Note: the PDK is modified. The flow below ran on IHP SG13G2 with a modified .lib file, in which the cells' delays, pin capacitances and power were randomly rescaled. The results are therefore not those of the original IHP SG13G2. The other PDK files (.lef, .gds, wire RC) are unchanged.

==> config.mk <==
export PLATFORM = ihp-sg13g2
export DESIGN_NAME = writeback_stage_flat
export DESIGN_NICKNAME = d
export VERILOG_FILES = /design/src/rtl/riskv_pkg.sv /design/src/rtl/writeback_stage_if.sv /design/src/rtl/pipe_reg_en_clr.sv /design/src/rtl/writeback_stage.sv /design/src/flat_wrapper.sv
export SDC_FILE = /design/constraint.sdc
export NUM_CORES = 1
export LEC_CHECK = 0
export ABC_AREA = 1
export BUFFER_PORTS_ARGS = -buffer_cell sg13g2_buf_2
export CORE_ASPECT_RATIO = 1.4
export CORE_MARGIN = 20
export CORE_UTILIZATION = 55
export CTS_CLUSTER_DIAMETER = 60
export DETAILED_ROUTE_END_ITERATION = 10
export GPL_ROUTABILITY_DRIVEN = 0
export LIB_FILES = /design/modified/sg13g2_stdcell_typ_1p20V_25C.lib
export MAX_ROUTING_LAYER = Metal4
export PLACE_DENSITY = 0.82
export SETUP_SLACK_MARGIN = 0.1
export SKIP_LAST_GASP = 1
export SLEW_MARGIN = 15
export SYNTH_ARGS = -nofsm -noshare
export SYNTH_HDL_FRONTEND = slang
export SYNTH_HIERARCHICAL = 1
export SYNTH_SLANG_ARGS = --single-unit
==> constraint.sdc <==
create_clock -name clk -period 1.6 [get_ports clk]
set_clock_uncertainty 0.05 [all_clocks]
set_input_delay 0.4 -clock clk [delete_from_list [all_inputs] [get_ports clk]]
set_output_delay 0.4 -clock clk [all_outputs]
set_load 0.01 [all_outputs]
==> src/rtl/riskv_pkg.sv <==
// Shared RISKV core definitions: result-select encodings and register index width.
package riskv_pkg;

    localparam int REG_IDX_W = 5;

    typedef enum logic [1:0] {
        RESULT_ALU = 2'b00,
        RESULT_MEM = 2'b01,
        RESULT_PC4 = 2'b10
    } result_src_e;

endpackage

==> src/rtl/writeback_stage_if.sv <==
// M-to-W stage bundle plus hazard controls and the W-stage outputs seen by the regfile/hazard unit.
interface writeback_stage_if #(
    parameter int DATA_WIDTH = 32,
    parameter int CNT_WIDTH  = 64
);
    import riskv_pkg::*;

    logic                  StallW_i;
    logic                  FlushW_i;
    logic                  ValidM_i;
    logic                  RegWriteM_i;
    logic [1:0]            ResultSrcM_i;
    logic [DATA_WIDTH-1:0] ALUResultM_i;
    logic [DATA_WIDTH-1:0] ReadDataM_i;
    logic [DATA_WIDTH-1:0] PCPlus4M_i;
    logic [REG_IDX_W-1:0]  RdM_i;

    logic [DATA_WIDTH-1:0] ResultW_o;
    logic [REG_IDX_W-1:0]  RdW_o;
    logic                  RegWriteW_o;
    logic                  ValidW_o;
    logic [CNT_WIDTH-1:0]  InstretW_o;

    modport master (
        output StallW_i, FlushW_i, ValidM_i, RegWriteM_i, ResultSrcM_i,
               ALUResultM_i, ReadDataM_i, PCPlus4M_i, RdM_i,
        input  ResultW_o, RdW_o, RegWriteW_o, ValidW_o, InstretW_o
    );

    modport slave (
        input  StallW_i, FlushW_i, ValidM_i, RegWriteM_i, ResultSrcM_i,
               ALUResultM_i, ReadDataM_i, PCPlus4M_i, RdM_i,
        output ResultW_o, RdW_o, RegWriteW_o, ValidW_o, InstretW_o
    );
endinterface

==> src/rtl/pipe_reg_en_clr.sv <==
// Generic pipeline register: synchronous active-low reset, clear (bubble) beats enable.
module pipe_reg_en_clr #(
    parameter int WIDTH = 8
) (
    input  logic             clk,
    input  logic             rst_n,
    input  logic             en,
    input  logic             clr,
    input  logic [WIDTH-1:0] d,
    output logic [WIDTH-1:0] q
);

    logic [WIDTH-1:0] q_reg;

    always_ff @(posedge clk) begin
        if (!rst_n) begin
            q_reg <= '0;
        end else if (clr) begin
            q_reg <= '0;
        end else if (en) begin
            q_reg <= d;
        end
    end

    assign q = q_reg;

endmodule

==> src/rtl/writeback_stage.sv <==
// Writeback stage: M/W register, architectural result select, x0 write suppression
// and the retired-instruction counter.
module writeback_stage
    import riskv_pkg::*;
#(
    parameter int DATA_WIDTH = 32,
    parameter int CNT_WIDTH  = 64
) (
    input  logic              clk,
    input  logic              rst_n,
    writeback_stage_if.slave  bus
);

    localparam int W_WIDTH = 4 + 3 * DATA_WIDTH + REG_IDX_W;

    logic [W_WIDTH-1:0]    w_d;
    logic [W_WIDTH-1:0]    w_q;

    logic                  valid_w;
    logic                  regwrite_w;
    logic [1:0]            resultsrc_w;
    logic [DATA_WIDTH-1:0] aluresult_w;
    logic [DATA_WIDTH-1:0] readdata_w;
    logic [DATA_WIDTH-1:0] pcplus4_w;
    logic [REG_IDX_W-1:0]  rd_w;

    logic [DATA_WIDTH-1:0] result_next;
    logic [CNT_WIDTH-1:0]  instret_reg;
    logic                  retire;

    assign w_d = {bus.ValidM_i, bus.RegWriteM_i, bus.ResultSrcM_i, bus.ALUResultM_i,
                  bus.ReadDataM_i, bus.PCPlus4M_i, bus.RdM_i};

    // Flush is wired to clear, which the register ranks above the stall-driven enable.
    pipe_reg_en_clr #(
        .WIDTH (W_WIDTH)
    ) u_w_reg (
        .clk   (clk),
        .rst_n (rst_n),
        .en    (!bus.StallW_i),
        .clr   (bus.FlushW_i),
        .d     (w_d),
        .q     (w_q)
    );

    assign {valid_w, regwrite_w, resultsrc_w, aluresult_w,
            readdata_w, pcplus4_w, rd_w} = w_q;

    // Reserved select 2'b11 falls back to the ALU result so the output is never undefined.
    always_comb begin
        result_next = aluresult_w;
        case (result_src_e'(resultsrc_w))
            RESULT_ALU: result_next = aluresult_w;
            RESULT_MEM: result_next = readdata_w;
            RESULT_PC4: result_next = pcplus4_w;
            default:    result_next = aluresult_w;
        endcase
    end

    // An instruction retires on the single edge it enters W, so a stalled one counts once.
    assign retire = !bus.FlushW_i && !bus.StallW_i && bus.ValidM_i;

    always_ff @(posedge clk) begin
        if (!rst_n) begin
            instret_reg <= '0;
        end else if (retire) begin
            instret_reg <= instret_reg + 1'b1;
        end
    end

    assign bus.ResultW_o   = result_next;
    assign bus.RdW_o       = rd_w;
    assign bus.RegWriteW_o = valid_w && regwrite_w && (rd_w != '0);
    assign bus.ValidW_o    = valid_w;
    assign bus.InstretW_o  = instret_reg;

endmodule

==> src/flat_wrapper.sv <==
// flat-port wrapper written by rule: the top's interface ports become plain ports
module writeback_stage_flat import riskv_pkg::*;
#(
    parameter int DATA_WIDTH = 32,
    parameter int CNT_WIDTH  = 64
)
  (clk, rst_n, bus_StallW_i, bus_FlushW_i, bus_ValidM_i, bus_RegWriteM_i, bus_ResultSrcM_i, bus_ALUResultM_i, bus_ReadDataM_i, bus_PCPlus4M_i, bus_RdM_i, bus_ResultW_o, bus_RdW_o, bus_RegWriteW_o, bus_ValidW_o, bus_InstretW_o);
  writeback_stage_if #(.DATA_WIDTH(DATA_WIDTH), .CNT_WIDTH(CNT_WIDTH)) bus_i ();
  input  logic clk;
  input  logic rst_n;
  input wire logic [$bits(bus_i.StallW_i)-1:0] bus_StallW_i;
  input wire logic [$bits(bus_i.FlushW_i)-1:0] bus_FlushW_i;
  input wire logic [$bits(bus_i.ValidM_i)-1:0] bus_ValidM_i;
  input wire logic [$bits(bus_i.RegWriteM_i)-1:0] bus_RegWriteM_i;
  input wire logic [$bits(bus_i.ResultSrcM_i)-1:0] bus_ResultSrcM_i;
  input wire logic [$bits(bus_i.ALUResultM_i)-1:0] bus_ALUResultM_i;
  input wire logic [$bits(bus_i.ReadDataM_i)-1:0] bus_ReadDataM_i;
  input wire logic [$bits(bus_i.PCPlus4M_i)-1:0] bus_PCPlus4M_i;
  input wire logic [$bits(bus_i.RdM_i)-1:0] bus_RdM_i;
  output wire logic [$bits(bus_i.ResultW_o)-1:0] bus_ResultW_o;
  output wire logic [$bits(bus_i.RdW_o)-1:0] bus_RdW_o;
  output wire logic [$bits(bus_i.RegWriteW_o)-1:0] bus_RegWriteW_o;
  output wire logic [$bits(bus_i.ValidW_o)-1:0] bus_ValidW_o;
  output wire logic [$bits(bus_i.InstretW_o)-1:0] bus_InstretW_o;
  assign bus_i.StallW_i = bus_StallW_i;
  assign bus_i.FlushW_i = bus_FlushW_i;
  assign bus_i.ValidM_i = bus_ValidM_i;
  assign bus_i.RegWriteM_i = bus_RegWriteM_i;
  assign bus_i.ResultSrcM_i = bus_ResultSrcM_i;
  assign bus_i.ALUResultM_i = bus_ALUResultM_i;
  assign bus_i.ReadDataM_i = bus_ReadDataM_i;
  assign bus_i.PCPlus4M_i = bus_PCPlus4M_i;
  assign bus_i.RdM_i = bus_RdM_i;
  assign bus_ResultW_o = bus_i.ResultW_o;
  assign bus_RdW_o = bus_i.RdW_o;
  assign bus_RegWriteW_o = bus_i.RegWriteW_o;
  assign bus_ValidW_o = bus_i.ValidW_o;
  assign bus_InstretW_o = bus_i.InstretW_o;
  writeback_stage #(.DATA_WIDTH(DATA_WIDTH), .CNT_WIDTH(CNT_WIDTH)) u_core (.clk(clk), .rst_n(rst_n), .bus(bus_i));
endmodule
==> ihp-sg13g2_excerpts/config.mk <==
# From ihp-sg13g2/config.mk (excerpt)
# The design's config.mk overrides what is set with ?=.
export DONT_USE_CELLS += \
sg13g2_lgcp_1 \
sg13g2_sighold \
sg13g2_slgcp_1 \
sg13g2_dfrbp_2
export CORE_MARGIN ?= 17.5
export PLACE_DENSITY ?= 0.65
export MIN_ROUTING_LAYER    ?= Metal2
export MAX_ROUTING_LAYER    ?= Metal5
==> ihp-sg13g2_excerpts/tech.lef <==
# From ihp-sg13g2/lef/sg13g2_tech.lef (excerpt)
LAYER Metal2
  TYPE ROUTING ;
  DIRECTION VERTICAL ;
  PITCH 0.48 ;
  WIDTH 0.20 ;
END Metal2
LAYER Metal3
  TYPE ROUTING ;
  DIRECTION HORIZONTAL ;
  PITCH 0.42 ;
  WIDTH 0.20 ;
END Metal3
LAYER Metal4
  TYPE ROUTING ;
  DIRECTION VERTICAL ;
  PITCH 0.48 ;
  WIDTH 0.20 ;
END Metal4
LAYER Metal5
  TYPE ROUTING ;
  DIRECTION HORIZONTAL ;
  PITCH 0.42 ;
  WIDTH 0.20 ;
END Metal5
# From ihp-sg13g2/lef/sg13g2_stdcell.lef (excerpt)
SITE CoreSite
  CLASS CORE ;
  SIZE 0.48 BY 3.78 ;
END CoreSite
==> ihp-sg13g2_excerpts/setRC.tcl <==
# From ihp-sg13g2/setRC.tcl (excerpt)
# kohm/um and pF/um, for estimates until the routed wires are extracted.
set_layer_rc -layer Metal2 -resistance 2.53519E-03 -capacitance 1.69121E-04
set_layer_rc -layer Metal3 -resistance 1.54329E-03 -capacitance 1.82832E-04
set_layer_rc -layer Metal4 -resistance 6.31424E-04 -capacitance 1.66454E-04
set_layer_rc -layer Metal5 -resistance 6.84051E-04 -capacitance 8.57431E-05
set_wire_rc -signal -resistance 2.07259E-03 -capacitance 1.73072E-04
set_wire_rc -clock -resistance 2.48603E-03 -capacitance 1.44812E-04
==> ihp-sg13g2_excerpts/modified/cells.lib <==
/* modified .lib (not the original values) */
/* Excerpt of the modified library that the flow read. It holds, for a selection of cell families,
   the type with the most total area after synthesis of the first run. It also covers part of the
   worst setup path after layout of the first run. Delay tables are given for some arcs of that
   path, cut to the rows and columns near its slews and loads. Of an arc's conditions, only those
   that set its delay on the path are kept. The other tables are samples, cut to their first index
   points. Other cells, attributes and tables are omitted. */
/* /design/modified/sg13g2_stdcell_typ_1p20V_25C.lib (modified) */
library (sg13g2_stdcell_typ_1p20V_25C) {
  delay_model : table_lookup;
  capacitive_load_unit (1,pf);
  leakage_power_unit : "1pW";
  time_unit : "1ns";
  voltage_unit : "1V";
  input_threshold_pct_fall : 50;
  input_threshold_pct_rise : 50;
  nom_voltage : 1.2;
  output_threshold_pct_fall : 50;
  output_threshold_pct_rise : 50;
  slew_lower_threshold_pct_fall : 20;
  slew_lower_threshold_pct_rise : 20;
  slew_upper_threshold_pct_fall : 80;
  slew_upper_threshold_pct_rise : 80;
  power_lut_template (POWER_7x7ds1) {
    variable_1 : input_transition_time;
    variable_2 : total_output_net_capacitance;
  }
  lu_table_template (TIMING_DELAY_7x7ds1) {
    variable_1 : input_net_transition;
    variable_2 : total_output_net_capacitance;
  }
  power_lut_template (passive_POWER_7x1ds1) {
    variable_1 : input_transition_time;
  }
  cell (sg13g2_a21oi_1) {
    area : 9.072;
    cell_leakage_power : 273.6;
    pin (Y) {
      direction : "output";
      function : "!((A1*A2)+B1)";
      internal_power () {
        related_pin : "B1";
        rise_power (POWER_7x7ds1) {
          index_1 ("0.0186, 0.0966");
          index_2 ("0.001, 0.0234");
          values ( \
            "0.00238116, 0.00285625", \
            "0.00231805, 0.00259201" \
          );
        }
      }
    }
    pin (A1) {
      direction : "input";
      capacitance : 0.00226044;
      rise_capacitance : 0.00223944;
      fall_capacitance : 0.00228144;
    }
    pin (A2) {
      direction : "input";
      capacitance : 0.00228712;
      rise_capacitance : 0.00232187;
      fall_capacitance : 0.00225237;
    }
    pin (B1) {
      direction : "input";
      capacitance : 0.00215872;
      rise_capacitance : 0.0022116;
      fall_capacitance : 0.00210584;
    }
  }
  cell (sg13g2_a22oi_1) {
    area : 10.8486;
    pin (Y) {
      direction : "output";
      function : "!((A1*A2)+(B1*B2))";
      timing () {
        related_pin : "A2";
        timing_sense : negative_unate;
        timing_type : combinational;
        when : "(A1 * B1)";
        cell_fall (TIMING_DELAY_7x7ds1) {
          index_1 ("0.0186, 0.0966");
          index_2 ("0.001, 0.0234, 0.039");
          values ( \
            "0.0324161, 0.0960458, 0.139063", \
            "0.0526426, 0.121058, 0.164344" \
          );
        }
      }
    }
    pin (A1) {
      direction : "input";
      capacitance : 0.00232771;
      rise_capacitance : 0.00231043;
      fall_capacitance : 0.00234499;
    }
    pin (A2) {
      direction : "input";
      capacitance : 0.00232177;
      rise_capacitance : 0.0023603;
      fall_capacitance : 0.00228325;
    }
    pin (B1) {
      direction : "input";
      capacitance : 0.0022784;
      rise_capacitance : 0.00238129;
      fall_capacitance : 0.00217553;
    }
    pin (B2) {
      direction : "input";
      capacitance : 0.00226154;
      rise_capacitance : 0.00230909;
      fall_capacitance : 0.002214;
    }
  }
  cell (sg13g2_and2_1) {
    area : 9.072;
    cell_leakage_power : 228.433;
    pin (X) {
      direction : "output";
      function : "(A*B)";
      timing () {
        related_pin : "A";
        timing_sense : positive_unate;
        timing_type : combinational;
        cell_rise (TIMING_DELAY_7x7ds1) {
          index_1 ("0.0186, 0.0966, 0.174");
          index_2 ("0.001, 0.0234");
          values ( \
            "0.0437563, 0.0891541", \
            "0.0650016, 0.111042", \
            "0.0789433, 0.125529" \
          );
        }
      }
    }
    pin (A) {
      direction : "input";
      capacitance : 0.00185607;
      rise_capacitance : 0.00185739;
      fall_capacitance : 0.00185474;
    }
    pin (B) {
      direction : "input";
      capacitance : 0.00185137;
      rise_capacitance : 0.00189033;
      fall_capacitance : 0.0018124;
    }
  }
  cell (sg13g2_buf_16) {
    area : 45.36;
    cell_leakage_power : 1828.71;
    pin (X) {
      direction : "output";
      function : "A";
    }
    pin (A) {
      direction : "input";
      capacitance : 0.0156859;
      rise_capacitance : 0.0159489;
      fall_capacitance : 0.0154229;
    }
  }
  cell (sg13g2_buf_8) {
    area : 23.5872;
    pin (X) {
      direction : "output";
      function : "A";
      timing () {
        related_pin : "A";
        timing_sense : positive_unate;
        timing_type : combinational;
        cell_rise (TIMING_DELAY_7x7ds1) {
          index_1 ("0.0186, 0.0966");
          index_2 ("0.001, 0.1872, 0.312");
          values ( \
            "0.0553117, 0.127424, 0.170852", \
            "0.0927417, 0.166018, 0.209299" \
          );
        }
      }
    }
    pin (A) {
      direction : "input";
      capacitance : 0.00788052;
      rise_capacitance : 0.00801214;
      fall_capacitance : 0.0077489;
    }
  }
  cell (sg13g2_dfrbpq_1) {
    area : 48.9888;
    cell_leakage_power : 1184.4;
    pin (Q) {
      direction : "output";
      function : "IQ";
    }
    pin (CLK) {
      direction : "input";
      capacitance : 0.00285277;
      rise_capacitance : 0.00305843;
      fall_capacitance : 0.00261283;
      internal_power () {
        rise_power (passive_POWER_7x1ds1) {
          index_1 ("0.0186, 0.0966");
          values ( \
            "0.0140294, 0.0135388" \
          );
        }
      }
    }
    pin (D) {
      direction : "input";
      capacitance : 0.00146221;
      rise_capacitance : 0.00145182;
      fall_capacitance : 0.00147261;
    }
    pin (RESET_B) {
      direction : "input";
      capacitance : 0.00523926;
      rise_capacitance : 0.00524949;
      fall_capacitance : 0.00523073;
    }
    ff (IQ,IQN) {
      clear : "RESET_B'";
      clocked_on : "CLK";
      next_state : "D";
    }
  }
  cell (sg13g2_dfrbpq_2) {
    area : 50.8032;
    pin (Q) {
      direction : "output";
      function : "IQ";
      timing () {
        related_pin : "CLK";
        timing_sense : non_unate;
        timing_type : rising_edge;
        cell_rise (TIMING_DELAY_7x7ds1) {
          index_1 ("0.0186, 0.0966, 0.174");
          index_2 ("0.001, 0.0468");
          values ( \
            "0.115561, 0.165079", \
            "0.141469, 0.190982", \
            "0.159193, 0.208695" \
          );
        }
      }
    }
    pin (CLK) {
      direction : "input";
      capacitance : 0.00286243;
      rise_capacitance : 0.00306844;
      fall_capacitance : 0.00262208;
    }
    pin (D) {
      direction : "input";
      capacitance : 0.00146598;
      rise_capacitance : 0.00145573;
      fall_capacitance : 0.00147624;
    }
    pin (RESET_B) {
      direction : "input";
      capacitance : 0.00528464;
      rise_capacitance : 0.00529531;
      fall_capacitance : 0.00527575;
    }
    ff (IQ,IQN) {
      clear : "RESET_B'";
      clocked_on : "CLK";
      next_state : "D";
    }
  }
  cell (sg13g2_inv_1) {
    area : 5.4432;
    cell_leakage_power : 122.856;
    pin (Y) {
      direction : "output";
      function : "!(A)";
    }
    pin (A) {
      direction : "input";
      capacitance : 0.00289612;
      rise_capacitance : 0.00294839;
      fall_capacitance : 0.00284387;
    }
  }
  cell (sg13g2_inv_4) {
    area : 10.8864;
    pin (Y) {
      direction : "output";
      function : "!(A)";
      timing () {
        related_pin : "A";
        timing_sense : negative_unate;
        timing_type : combinational;
        cell_fall (TIMING_DELAY_7x7ds1) {
          index_1 ("0.0186, 0.0966, 0.174");
          index_2 ("0.001, 0.0936");
          values ( \
            "0.0165899, 0.0735566", \
            "0.0326199, 0.120031", \
            "0.0407326, 0.15466" \
          );
        }
      }
    }
    pin (A) {
      direction : "input";
      capacitance : 0.0113333;
      rise_capacitance : 0.0115365;
      fall_capacitance : 0.01113;
    }
  }
  cell (sg13g2_nand2_1) {
    area : 7.2576;
    cell_leakage_power : 128.368;
    pin (Y) {
      direction : "output";
      function : "!(A*B)";
      timing () {
        related_pin : "A";
        timing_sense : negative_unate;
        timing_type : combinational;
        cell_rise (TIMING_DELAY_7x7ds1) {
          index_1 ("0.0186, 0.0966");
          index_2 ("0.001, 0.0234");
          values ( \
            "0.013858, 0.0529848", \
            "0.0266604, 0.0790029" \
          );
        }
      }
      internal_power () {
        related_pin : "B";
        rise_power (POWER_7x7ds1) {
          index_1 ("0.0186, 0.0966");
          index_2 ("0.001, 0.0234, 0.039");
          values ( \
            "0.00170715, 0.00183627, 0.00181467", \
            "0.00157364, 0.00171714, 0.00172169" \
          );
        }
      }
    }
    pin (A) {
      direction : "input";
      capacitance : 0.00259734;
      rise_capacitance : 0.00263488;
      fall_capacitance : 0.0025598;
    }
    pin (B) {
      direction : "input";
      capacitance : 0.00268031;
      rise_capacitance : 0.00278643;
      fall_capacitance : 0.00257418;
    }
  }
  cell (sg13g2_nor2_1) {
    area : 7.2576;
    cell_leakage_power : 236.332;
    pin (Y) {
      direction : "output";
      function : "!(A+B)";
    }
    pin (A) {
      direction : "input";
      capacitance : 0.00322312;
      rise_capacitance : 0.00319291;
      fall_capacitance : 0.00325333;
    }
    pin (B) {
      direction : "input";
      capacitance : 0.0030942;
      rise_capacitance : 0.00317234;
      fall_capacitance : 0.00301606;
    }
  }
  cell (sg13g2_nor2_2) {
    area : 10.8864;
    pin (Y) {
      direction : "output";
      function : "!(A+B)";
      timing () {
        related_pin : "A";
        timing_sense : negative_unate;
        timing_type : combinational;
        cell_rise (TIMING_DELAY_7x7ds1) {
          index_1 ("0.0186, 0.0966");
          index_2 ("0.001, 0.0234");
          values ( \
            "0.0256065, 0.069032", \
            "0.0407733, 0.0889837" \
          );
        }
      }
    }
    pin (A) {
      direction : "input";
      capacitance : 0.00615152;
      rise_capacitance : 0.00610306;
      fall_capacitance : 0.00619998;
    }
    pin (B) {
      direction : "input";
      capacitance : 0.00594058;
      rise_capacitance : 0.00609619;
      fall_capacitance : 0.00578496;
    }
  }
  cell (sg13g2_o21ai_1) {
    area : 9.072;
    cell_leakage_power : 343.194;
    pin (Y) {
      direction : "output";
      function : "!((A1+A2)*B1)";
      timing () {
        related_pin : "B1";
        timing_sense : negative_unate;
        timing_type : combinational;
        when : "(!A1 * A2)";
        cell_rise (TIMING_DELAY_7x7ds1) {
          index_1 ("0.0186, 0.0966");
          index_2 ("0.001, 0.0234, 0.039");
          values ( \
            "0.0217554, 0.0862063, 0.129605", \
            "0.0414934, 0.122222, 0.166565" \
          );
        }
      }
    }
    pin (A1) {
      direction : "input";
      capacitance : 0.00246123;
      rise_capacitance : 0.00252885;
      fall_capacitance : 0.00239361;
    }
    pin (A2) {
      direction : "input";
      capacitance : 0.00243864;
      rise_capacitance : 0.0025751;
      fall_capacitance : 0.00230217;
    }
    pin (B1) {
      direction : "input";
      capacitance : 0.00234303;
      rise_capacitance : 0.00240872;
      fall_capacitance : 0.00227734;
    }
  }
  cell (sg13g2_tiehi) {
    area : 7.2576;
    cell_leakage_power : 82.4539;
    pin (L_HI) {
      direction : "output";
      function : "1";
    }
  }
}
Results with the modified .lib:
---- Word-level counts from Yosys, hierarchy flattened ----
Index checks and enable logic that the tools add are counted.
storage, ports and cells
  bits in registers ....................... 169
  latch bits .............................. 0
  RAM bits ................................ 0
  memory bits (read-only) ................. 0
  bits of input ports ..................... 109
  word-level logic and storage cells ...... 15
  memories kept ........................... 0
cells by class
  add/sub/neg operators ................... 1
  multiply operators ...................... 0
  div/mod/pow operators ................... 0
  $lt $le $gt $ge ......................... 0
  equal/unequal tests ..................... 2
  shift-type cells ........................ 0
  mux-type cells .......................... 1
  bitwise operators ....................... 1
  reductions and logical operators ........ 8
operator list
  kind                     number
  $add A64 B1 Y64 const B  1
  $pmux W32 S2             1
  $reduce_bool A5 Y1       1
  $logic_and A1 B1 Y1      4
  $eq A2 B1 Y1 const B     1
  $eq A2 B2 Y1 const B     1
  $logic_not A1 Y1         2
  $reduce_or A2 Y1         1
  $not A1 Y1               1

---- Longest topological paths before layout ----
Gate-level depths: netlist of the first run.
  word-level depth ........................ 3
  mapped depth ............................ 15

---- Hierarchy ----
The synthesis of the first run kept the hierarchy.
modules (own cells, without submodules)
  module           instances  cells each  area each (um^2)
  pipe_reg_en_clr  1          457         8765.4
  writeback_stage  1          524         6984.2

---- Least setup slack after synthesis of the first run ----
OpenSTA, ideal clock, no wires.
  kind .................................... input to register
  start ................................... input bus_StallW_i
  end ..................................... register u_core.instret_reg[32], in the netlist u_core/bus.InstretW_o[32]
  library setup time ...................... 80 ps
  arrival ................................. 1104 ps
  data required time ...................... 1470 ps
  setup slack ............................. 366 ps
  stages on the path ...................... 14
  buffers on the path ..................... 1
  cells stage by stage .................... inv_2 nand3b_1 buf_4 nor2_2 nand4_1 nor2b_2 nand4_1 nor2_2 nand2_1 nor2_2 nand3_1 nor2_1 a21oi_1 nor2_1
on the way
  cells in the longest elaborated chain, start to end .. 3
RTL lines
  item                               RTL line               source
  start, declared                    flat_wrapper.sv:11     input wire logic [$bits(bus_i.StallW_i)-1:0] bus_StallW_i;
  $logic_not A1 Y1                   --
  $logic_and A1 B1 Y1 (2 in series)  writeback_stage.sv:61  assign retire = !bus.FlushW_i && !bus.StallW_i && bus.ValidM_i;
  end signal, assigned               writeback_stage.sv:67  instret_reg <= instret_reg + 1'b1;
  end, declared                      writeback_stage.sv:28  logic [CNT_WIDTH-1:0] instret_reg;
Every way passes these cells.
A chain may end at the register's enable or synchronous reset.

---- Final worst setup path of the first run ----
  start ................................... register u_core.u_w_reg.q_reg[102], in the netlist u_core/u_w_reg/q[102]
  end ..................................... output bus_ResultW_o[23]
on the way
  cells in the longest elaborated chain, start to end .. 2
RTL lines
  item                                                 RTL line               source
  start, declared                                      pipe_reg_en_clr.sv:13  logic [WIDTH-1:0] q_reg;
  start signal, assigned                               pipe_reg_en_clr.sv:17  q_reg <= '0;
  start signal, assigned                               pipe_reg_en_clr.sv:19  q_reg <= '0;
  start signal, assigned                               pipe_reg_en_clr.sv:21  q_reg <= d;
  $eq A2 B2 Y1 / $eq A2 B1 Y1 (equally long branches)  writeback_stage.sv:52  case (result_src_e'(resultsrc_w))
  $pmux W32 S2 (*)                                     writeback_stage.sv:52
  end, declared                                        flat_wrapper.sv:20     output wire logic [$bits(bus_i.ResultW_o)-1:0] bus_ResultW_o;
Every way passes the cells marked *; elsewhere a longest branch is shown, timed or not.

---- Cells and area after synthesis of the first run, for the excerpt's cell types ----
instances and area
  cell                           number  total area (um^2)
  dfrbpq_1                       169     8279.1
  nand2_1                        218     1582.2
  a21oi_1                        84      762.0
  inv_1                          86      468.1
  nor2_1                         55      399.2
  o21ai_1                        43      390.1
  a22oi_1                        32      347.2
  buf_16                         6       272.2
  buf_8                          7       165.1
  and2_1                         10      90.7
  nor2_2                         8       87.1
  inv_4                          3       32.7
  tiehi                          2       14.5
  types not in the excerpt (20)  258     2859.5
  total                          981     15749.6

---- Slew, load and delay along the final worst setup path of the first run ----
With extracted wires. A load is pins plus wire; the timer also models wire resistance, so a delay can differ from the table's value at that load.
launch
  kind .................................... register to output
  launch clock arrival .................... 0.3478 ns
arc by arc
  cell      arc       edges         wire delay to the input (ns)  slew at the input (ns)  fanout  output load (pF)  cell delay (ns)
  dfrbpq_2  CLK -> Q  rise -> rise  0.0000                        0.0270                  2       0.0184            0.1371
  inv_4     A -> Y    rise -> fall  0.0003                        0.0345                  2       0.0130            0.0280
  nor2_2    A -> Y    fall -> rise  0.0001                        0.0186                  2       0.0154            0.0534
  buf_8     A -> X    rise -> rise  0.0002                        0.0526                  6       0.0604            0.0944
  buf_16    A -> X    rise -> rise  0.0006                        0.0424                  5       0.0351            0.0733
  buf_16    A -> X    rise -> rise  0.0009                        0.0232                  5       0.0224            0.0618
  a22oi_1   A2 -> Y   rise -> fall  0.0005                        0.0195                  1       0.0074            0.0507
  o21ai_1   B1 -> Y   fall -> rise  0.0001                        0.0455                  1       0.0045            0.0395
  buf_2     A -> X    rise -> rise  0.0000                        0.0678                  1       0.0142            0.0990
end of the path
  arrival ................................. 0.9876 ns
  data required time ...................... 1.1500 ns
  setup slack ............................. 0.1624 ns

Results with the modified .lib:
==> results of run 1 <==
[report_power, final]
group	total, W	internal [W]	switching (W)
sequential	0.00742	0.00739	0.0000294
clock	0.00466	0.00328	0.00138
combinational	0.000481	0.000204	0.000277
total	0.0126	0.0109	0.00169
[area by class of cell]
cell class / instances / share of cell area
Tie cell: 169 / 0.0597
Timing Repair Buffer: 305 / 0.136
Clock buffer: 49 / 0.0732
Inverter: 95 / 0.0281
Clock inverter: 9 / 0.00238
Multi-Input combinational cell: 662 / 0.297
Sequential cell: 169 / 0.403
[worst max-delay path: stages, from the launching register on]
cell and delay, ps:
dfrbpq_2 140, inv_4 30, nor2_2 50, buf_8 90
buf_16 70, buf_16 60, a22oi_1 50, o21ai_1 40
buf_2 100
[layer usage]
layer,vias to the layer above,track usage,part of all wire
Metal4,0,0.000508,0.028
Metal5,-,-,0
Metal1,4132,-,-
Metal3,188,0.158,0.43
Metal2,3466,0.273,0.54
[cell families (layout without fill, tap and decap cells)]
| group | after synthesis | after routing | share of synthesized area |
|---|---|---|---|
| buffers and inverters | 148 | 458 | 0.0865 |
| and+or+nand+nor | 449 | 449 | 0.242 |
| other | 2 | 169 | 0.000922 |
| DFF | 169 | 169 | 0.526 |
| AOI/OAI and AO/OA | 213 | 213 | 0.145 |
[cell usage in the layout (no fill, tap or decap), types with 6 or more instances in the layout]
cell type and n:
buf_1 73, nor3_1 43, nand2_2 53, buf_2 220, nand2_1 217, buf_8 37
nor2_2 9, buf_16 18, nor2_1 54, tiehi 169, and2_1 10, a21oi_2 51
buf_4 6, nand2b_1 6, nand4_1 15, dfrbpq_1 168, inv_1 93, o21ai_1 43
a22oi_1 32, a21oi_1 84, nand3_1 17
[per-stage QoR]
stage               std cells  power (W)   util  hold slack [ps]  setup WS [ps]
CTS                      1455     0.0126  0.728              100           89.7
global placement         1396    0.00792  0.669              134            135
global route             1458     0.0128  0.733             94.5           67.8
detailed placement       1396    0.00793  0.669              135           65.3
finish                   1458     0.0126  0.733              131            162
floorplan                1148    0.00776      -              127            366
[worst paths after layout]
kind | startpoint | to | cells after the start
min | bus_PCPlus4M_i[10] | u_core/u_w_reg/q[15]$_SDFFE_PP0P_ | 3
max reg2reg | u_core/bus.InstretW_o[21]$_SDFFE_PN0P_ | u_core/bus.InstretW_o[54]$_SDFFE_PN0P_ | 11
min reg2reg | u_core/u_w_reg/q[97]$_SDFFE_PP0P_ | u_core/u_w_reg/q[97]$_SDFFE_PP0P_ | 2
max | u_core/u_w_reg/q[102]$_SDFFE_PP0P_ | bus_ResultW_o[23] | 8
[what timing repair did]
action,4_1_cts,5_1_grt
hold endpoints to repair,0,0
pin swaps,0,5
setup buffers,1,3
cloned,0,0
setup endpoints to repair,32,32
resized for setup,22,16
==> metrics, run 1 <==
pwr/cell area=612 nW/µm²; Area growth, synth to finish=30.4%; crit path capture type=output pin; Mean Syn Cell Area=16.1 µm²; Synth Instances=~980; Die ar.=44000 µm²; first-pass GRT wire length=approximately 54 mm; # diodes=0; Vias/cell=5.34; critical path arrival=~990 ps; ys flop type=dfrbpq_1; CTS max path bufs=3; Final Critical Period=1440 ps; setup violators final=0; number of flip-flops in the largest register=105; Cell variety after synth=33; post-route ant nets=0; H-tree depth=5; IO Count=212; chip width=~180 µm; max_slew headroom=0.902; Die Height=240 µm; Ys Warns=5; Tapcells=0; P_leak=982 nW; register area=8280 µm²; Residual DRC=0; required time worst endpoint=1150 ps; dominant cell type by area after synthesis=dfrbpq_1; #FFs+latches synth=~170; Syn Std Cell Area=15800 µm²; initial core utilization=0.562; Rows=52; area of the multi-input gates=about 6100 µm²; Worst-Margin Slew=between 200 and 250 ps; Max-cap violations=0; WS Path Type=register to output pin; area share of the largest cell type after synthesis=0.526; R2R setup slack=390 ps; vias in the first global route=8032; worst skew pair latency=350 ps; outcome=finished, violations left; RSZ-0062 raised after global routing=true; largest net degree at the start of global routing=17; Nets=1560; core area=between 20000 and 30000 µm²; failing checks=max-fanout violations; most common library cells after synthesis=nand2_1 (218), dfrbpq_1 (169), inv_1 (86); Final Max Slew Viols=0; Post-DP Area=18800 µm²; Fmax=0.696 GHz; DP HPWL=27.4 mm; DRT Metal2 WL=18.8 mm; Worst Hold Class=input pin to register; final WL=34.5 mm; max-fanout violation count=1; CP startpoint kind=register; Post-Layout Inst Area=20500 µm²; cts bufs inserted=49; GRT Util Overall=0.145; initial antenna violation count=0; clk slew on worst S/H paths=30 ps; drt first-iter violations=407; Fillers=1249; sequential fraction of the synthesis area=0.526; Synth area leaders=dfrbpq_1 (53%), nand2_1 (10%), a21oi_1 (4.8%); CTS root buf=buf_8; CTS tree=done; Hold-fix buffers, CTS=0; Hold Fails Final Rpt=0; share of cells above drive strength 1=0.287; drt wl/cell=23.7 µm; GRT Residual Overflow=0; most numerous cell in the Yosys netlist=nand2_1; First-pass DRT Iterations=5; final period utilization=0.898; IO buf count=about 210; wire length on Metal4=966 µm; Metal3 wire length=14.7 mm; clk sinks=169; peak supply drop=0.0122 V; final setup TNS=0 ps; Worst Path Max Fanout=6; via count=around 7.8k
No activity file was read; power rests on OpenSTA's default activity.
==> run 2, diff against run 1 <==
--- a/config.mk
+++ b/config.mk
@@ -13,6 +13,7 @@
 export CTS_CLUSTER_DIAMETER = 60
 export DETAILED_ROUTE_END_ITERATION = 10
 export GPL_ROUTABILITY_DRIVEN = 0
+export HOLD_SLACK_MARGIN = 0.15
 export LIB_FILES = /design/modified/sg13g2_stdcell_typ_1p20V_25C.lib
 export MAX_ROUTING_LAYER = Metal4
 export PLACE_DENSITY = 0.82
Results with the modified .lib:
==> metrics, run 2 (same netlist as run 1, synthesis figures left out) <==
final setup TNS=0 ps (unchanged); vias in the first global route=9397 (+17%); RSZ-0062 raised after global routing=true; IO Count=212 (unchanged); max-fanout violation count=1 (unchanged); critical path arrival=1080 ps (+90 ps); clk slew on worst S/H paths=30 ps (about the same); Worst Path Max Fanout=7 (+1); Worst Hold Class=register to register; CP startpoint kind=register; CP max-delay cell=dfrbpq_2; post-route ant nets=0 (unchanged); crit-path leading delay family=buffers and inverters; chip width=183 µm (unchanged); first-pass GRT wire length=69.8 mm (+30%); final worst slack=66.5 ps (-95.9 ps); CTS tree=done; First-pass DRT Iterations=5 (unchanged); # diodes=0 (unchanged); DP HPWL=27.4 mm (unchanged); Worst-Margin Slew=226 ps (-19.8 ps); Max-cap violations=0 (unchanged); Fillers=885 (-29%); H-tree depth=5 (unchanged); drt first-iter violations=1072 (+160%); via count=9950 (+28%); GRT Util Overall=0.192 (+0.0471); largest net degree at the start of global routing=17 (unchanged); CTS root buf=buf_8; outcome=finished, violations left; Nets=1732 (+11%); Tapcells=0 (unchanged); IO buf count=211 (unchanged); Rows=52 (unchanged); crit path capture type=output pin; Crit path largest cell delay=140 ps (about the same); Residual DRC=0 (unchanged); Vias/cell=6.10 (+14%); CTS max path bufs=3 (unchanged); pwr/cell area=558 nW/µm² (-8.7%); P_leak=860 nW (-13%); cts bufs inserted=49 (unchanged); CP startpoint=u_core/u_w_reg/q[102]$_SDFFE_PP0P_; WS Path Type=register to output pin; failing checks=max-fanout violations; final period utilization=0.958 (+0.0599); drt wl/cell=30.7 µm (+30%); most frequent cells in the layout=buf_2 (222), nand2_1 (217), dlygate4sd3_1 (172), tiehi (169), dfrbpq_1 (168); initial core utilization=0.562 (unchanged); clk sinks=169 (unchanged); most used cell, CP=buf_8; DP Worst Slack=65.3 ps (unchanged); Fmax=0.652 GHz (-6.3%); worst skew pair latency=360 ps (about the same); Final Critical Period=1530 ps (+95.9 ps); Hold Fails Final Rpt=0 (unchanged); GRT Residual Overflow=0 (unchanged); final WL=50.0 mm (+45%); CP Cell Sequence=inv_4, nor2_2, buf_8, buf_4, buf_8, a22oi_1, o21ai_1, buf_2; Hold Path Origin=u_core/u_w_reg/q[60]$_SDFFE_PP0P_; Die Height=240 µm (unchanged); max_slew headroom=0.910 (+0.00791); initial antenna violation count=0 (unchanged); peak supply drop=0.00778 V (-36%); Buf+Inv Stages, Crit Path=5 (unchanged); Reg2Reg Launch Point=u_core/bus.InstretW_o[21]$_SDFFE_PN0P_; required time worst endpoint=1150 ps (about the same); setup violators final=0 (unchanged); most common cell after layout, fill and taps aside=buf_2; Area growth, synth to finish=48.4%; Die ar.=44000 µm² (unchanged); share of cells above drive strength 1=0.258 (-0.0284); number of flip-flops in the largest register=105 (unchanged); core area=28000 µm² (unchanged); Final Max Slew Viols=0 (unchanged)
==> run 2: cell types whose count changed in the layout (fill, tap and decap cells not counted), sizes merged <==
| cell | change |
|---|---|
| dlygate4sd3 | +172 |
==> run 2: through the flow <==
stage               utilization  hold slack [ps]  total power (W)  instance area (µm²)  cells
floorplan                     -              127          0.00776                17000   1148
global placement          0.669              134          0.00792                18800   1396
detailed placement        0.669              135          0.00793                18800   1396
CTS                       0.829              150           0.0128                23200   1627
global route              0.834              156           0.0133                23400   1630
finish                    0.834              145           0.0130                23400   1630
==> run 2: what timing repair did <==
| action | in CTS | in global routing |
|---|---|---|
| resized for setup | 22 | 21 |
| setup endpoints to repair | 32 | 44 |
| setup buffers | 1 | 3 |
| hold endpoints to repair | 109 | 0 |
| cloned | 0 | 0 |
| hold buffers | 172 | 0 |
| pin swaps | 0 | 3 |
==> run 2: final timing paths <==
| check | end | slack [ps] | cells after the start |
|---|---|---|---|
| max | bus_ResultW_o[24] | 70 | 8 |
| min reg2reg | u_core/u_w_reg/q[60]$_SDFFE_PP0P_ | 150 | 2 |
| min | u_core/u_w_reg/q[60]$_SDFFE_PP0P_ | 150 | 2 |
| max reg2reg | u_core/bus.InstretW_o[54]$_SDFFE_PN0P_ | 370 | 11 |
==> run 2: area by class of cell <==
type	instances	area (µm²)	share of cell area
clock inverters	9	49.0	0.00210
inverters	95	577	0.0247
multi-input cells	662	6110	0.261
clock buffers	49	1500	0.0644
tie cells	169	1230	0.0525
flip-flops and latches	169	8280	0.354
repair buffers	477	5620	0.241
==> run 2: per-layer routing <==
| layer | wire [µm] | vias up | global-route usage |
|---|---|---|---|
| Metal1 | - | 4486 | - |
| Metal2 | 24100 | 4649 | 0.370 |
| Metal3 | 18800 | 815 | 0.185 |
| Metal4 | 7080 | 0 | 0.0226 |
| Metal5 | 0 | - | - |
==> run 2: power breakdown <==
part | switching, W | internal (W) | total (W)
Clock | 0.00154 | 0.00328 | 0.00483
Sequential | 0.0000391 | 0.00739 | 0.00743
Combinational | 0.000383 | 0.000413 | 0.000796
Total | 0.00196 | 0.0111 | 0.0130
==> run 2: worst register-to-register path, delay by kind of cell (launching register included) <==
family / cells / stage delay, ps
buffers and inverters: 1 / 40
DFF: 1 / 150
and+or+nand+nor: 9 / 810
AOI/OAI and AO/OA: 1 / 110
==> run 3, diff against run 2 <==
--- a/config.mk
+++ b/config.mk
@@ -16,7 +16,7 @@
 export HOLD_SLACK_MARGIN = 0.15
 export LIB_FILES = /design/modified/sg13g2_stdcell_typ_1p20V_25C.lib
 export MAX_ROUTING_LAYER = Metal4
-export PLACE_DENSITY = 0.82
+export PLACE_DENSITY = 0.85
 export SETUP_SLACK_MARGIN = 0.1
 export SKIP_LAST_GASP = 1
 export SLEW_MARGIN = 15
Results with the modified .lib:
==> metrics, run 3 (same netlist as run 1, synthesis figures left out) <==
crit path capture type=output pin; CP startpoint kind=register; worst skew pair latency=350 ps (about the same); CTS root buf=buf_8; number of flip-flops in the largest register=105 (unchanged); core area=28000 µm² (unchanged); Die Height=240 µm (unchanged); peak supply drop=0.0144 V (+85%); Psw=0.00195 W (-0.45%); drt wl/cell=32.0 µm (+4.3%); First-pass DRT Iterations=5 (unchanged); CTS max path bufs=3 (unchanged); Metal3 wire length=18.9 mm (+0.42%); Vias/cell=6.29 (+3.1%); Final Max Slew Viols=0 (unchanged); CP max-delay cell=o21ai_1; drt first-iter violations=1285 (+20%); setup violators final=0 (unchanged); required time worst endpoint=1150 ps (about the same); Worst Hold Class=register to register; largest net degree at the start of global routing=17 (unchanged); GRT Residual Overflow=0 (unchanged); Hold Path Origin=u_core/u_w_reg/q[66]$_SDFFE_PP0P_; cts bufs inserted=49 (unchanged); Worst Path Max Fanout=6 (-1); R2R setup slack=400 ps (+30 ps); Max-cap violations=0 (unchanged); CTS tree=done; wire length on Metal4=8.25 mm (+17%); max_slew headroom=0.910 (about the same); outcome=finished, violations left; P_leak=872 nW (+1.5%); clk sinks=169 (unchanged); final WL=52.1 mm (+4.2%); Die ar.=44000 µm² (unchanged); most frequent cells in the layout=buf_2 (226), nand2_1 (217), tiehi (169), dfrbpq_1 (167), dlygate4sd3_1 (166); failing checks=max-fanout violations; initial antenna violation count=0 (unchanged); CP startpoint=u_core/u_w_reg/q[102]$_SDFFE_PP0P_; H-tree depth=5 (unchanged); IO buf count=211 (unchanged); final std cells w/o fill=1628 (-0.12%); clk slew on worst S/H paths=30 ps (about the same); Hold Fails Final Rpt=0 (unchanged); Final Util=0.832 (-0.00155); Tapcells=0 (unchanged); Final Power=0.0130 W (about the same); placed cells=1394 (-0.14%); DP HPWL=27.4 mm (-0.13%); DRT Metal2 WL=24.9 mm (+3.4%); Clock Power Share=0.369 (about the same); critical path arrival=1130 ps (+50 ps); Worst-Margin Slew=225 ps (-0.0515 ps); Reg2Reg Launch Point=u_core/bus.InstretW_o[30]$_SDFFE_PN0P_; post-route ant nets=0 (unchanged); via count=10.2k (+2.9%); final setup TNS=0 ps (unchanged); Residual DRC=0 (unchanged); CP Cell Sequence=inv_4, nor2_2, nand2b_2, buf_8, buf_16, o21ai_1, buf_2; Gate power share=0.062 (about the same); Post-Layout Inst Area=23300 µm² (-0.19%); Flop pwr share=0.570 (about the same); # diodes=0 (unchanged); first-pass GRT wire length=73.9 mm (+5.7%); Final Critical Period=1580 ps (+48.5 ps); max-fanout violation count=1 (unchanged); IO Count=212 (unchanged); internal power=0.0111 W (about the same); Post-DP Area=18800 µm² (unchanged); share of cells above drive strength 1=0.262 (+0.00400); GRT Util Overall=0.208 (+0.0163); Nets=1730 (-0.12%); most common cell after layout, fill and taps aside=buf_2; Fmax=0.632 GHz (-3.1%); vias in the first global route=9588 (+2.0%); WS Path Type=register to output pin; Crit path largest cell delay=150 ps (about the same); initial core utilization=0.562 (unchanged); Rows=52 (unchanged); pwr/cell area=559 nW/µm² (+0.11%); Area growth, synth to finish=48.1%; final period utilization=0.989 (+0.0303); switching share of power=0.150 (-0.000570); RSZ-0062 raised after global routing=true; chip width=183 µm (unchanged)
run 3: changes by cell type in the layout (fill, tap and decap cells not counted), sizes merged:
cell,before,now
dlygate4sd3,172,166
buf,354,358
run 3: final timing paths:
path / to / depth (start not counted)
max reg2reg: u_core/bus.InstretW_o[52]$_SDFFE_PN0P_ / 10
min: u_core/u_w_reg/q[66]$_SDFFE_PP0P_ / 2
min reg2reg: u_core/u_w_reg/q[66]$_SDFFE_PP0P_ / 2
max: bus_ResultW_o[4] / 7
run 3: final cells by class:
class	count	area, µm²
Tie cell	169	1230
Multi-Input combinational cell	662	6110
Inverter	95	577
Clock buffer	49	1500
Fill cell	863	4700
Clock inverter	9	49.0
Timing Repair Buffer	475	5580
Sequential cell	169	8280
run 3: power by group through the flow:
| stage | Combinational (W) | Clock (W) | Sequential, W |
|---|---|---|---|
| after floorplan | 0.000286 | 0 | 0.00747 |
| after global placement | 0.000440 | 0 | 0.00748 |
| after detailed placement | 0.000447 | 0 | 0.00748 |
| after CTS | 0.000695 | 0.00470 | 0.00742 |
| after global routing | 0.000845 | 0.00500 | 0.00743 |
| final | 0.000805 | 0.00480 | 0.00743 |
run 3: critical path: cells and delay by family, from the launching register on:
| family | cells | cell delay (ps) |
|---|---|---|
| buffers and inverters | 4 | 350 |
| and+or+nand+nor | 2 | 120 |
| DFF | 1 | 140 |
| AOI/OAI and AO/OA | 1 | 150 |
run 3: per-layer routing:
metal,GRT usage,part of all wire
Metal2,0.409,0.48
Metal3,0.185,0.36
Metal4,0.0374,0.16
Metal5,-,0
run 3: repair_timing:
action                                 in CTS  in global routing
setup buffers                               7                  3
pin swaps                                   3                  8
hold buffers                              166                  0
resized for setup                          26                 18
setup endpoints to repair                  30                 79
endpoints found under the hold margin     109                  0
run 3: per-stage QoR:
stage                     setup WS [ps]  hold slack [ps]
after floorplan                     366              127
after global placement              139              132
after detailed placement            113              135
after CTS                           101              150
after global routing              -32.2              154
final                              18.0              147
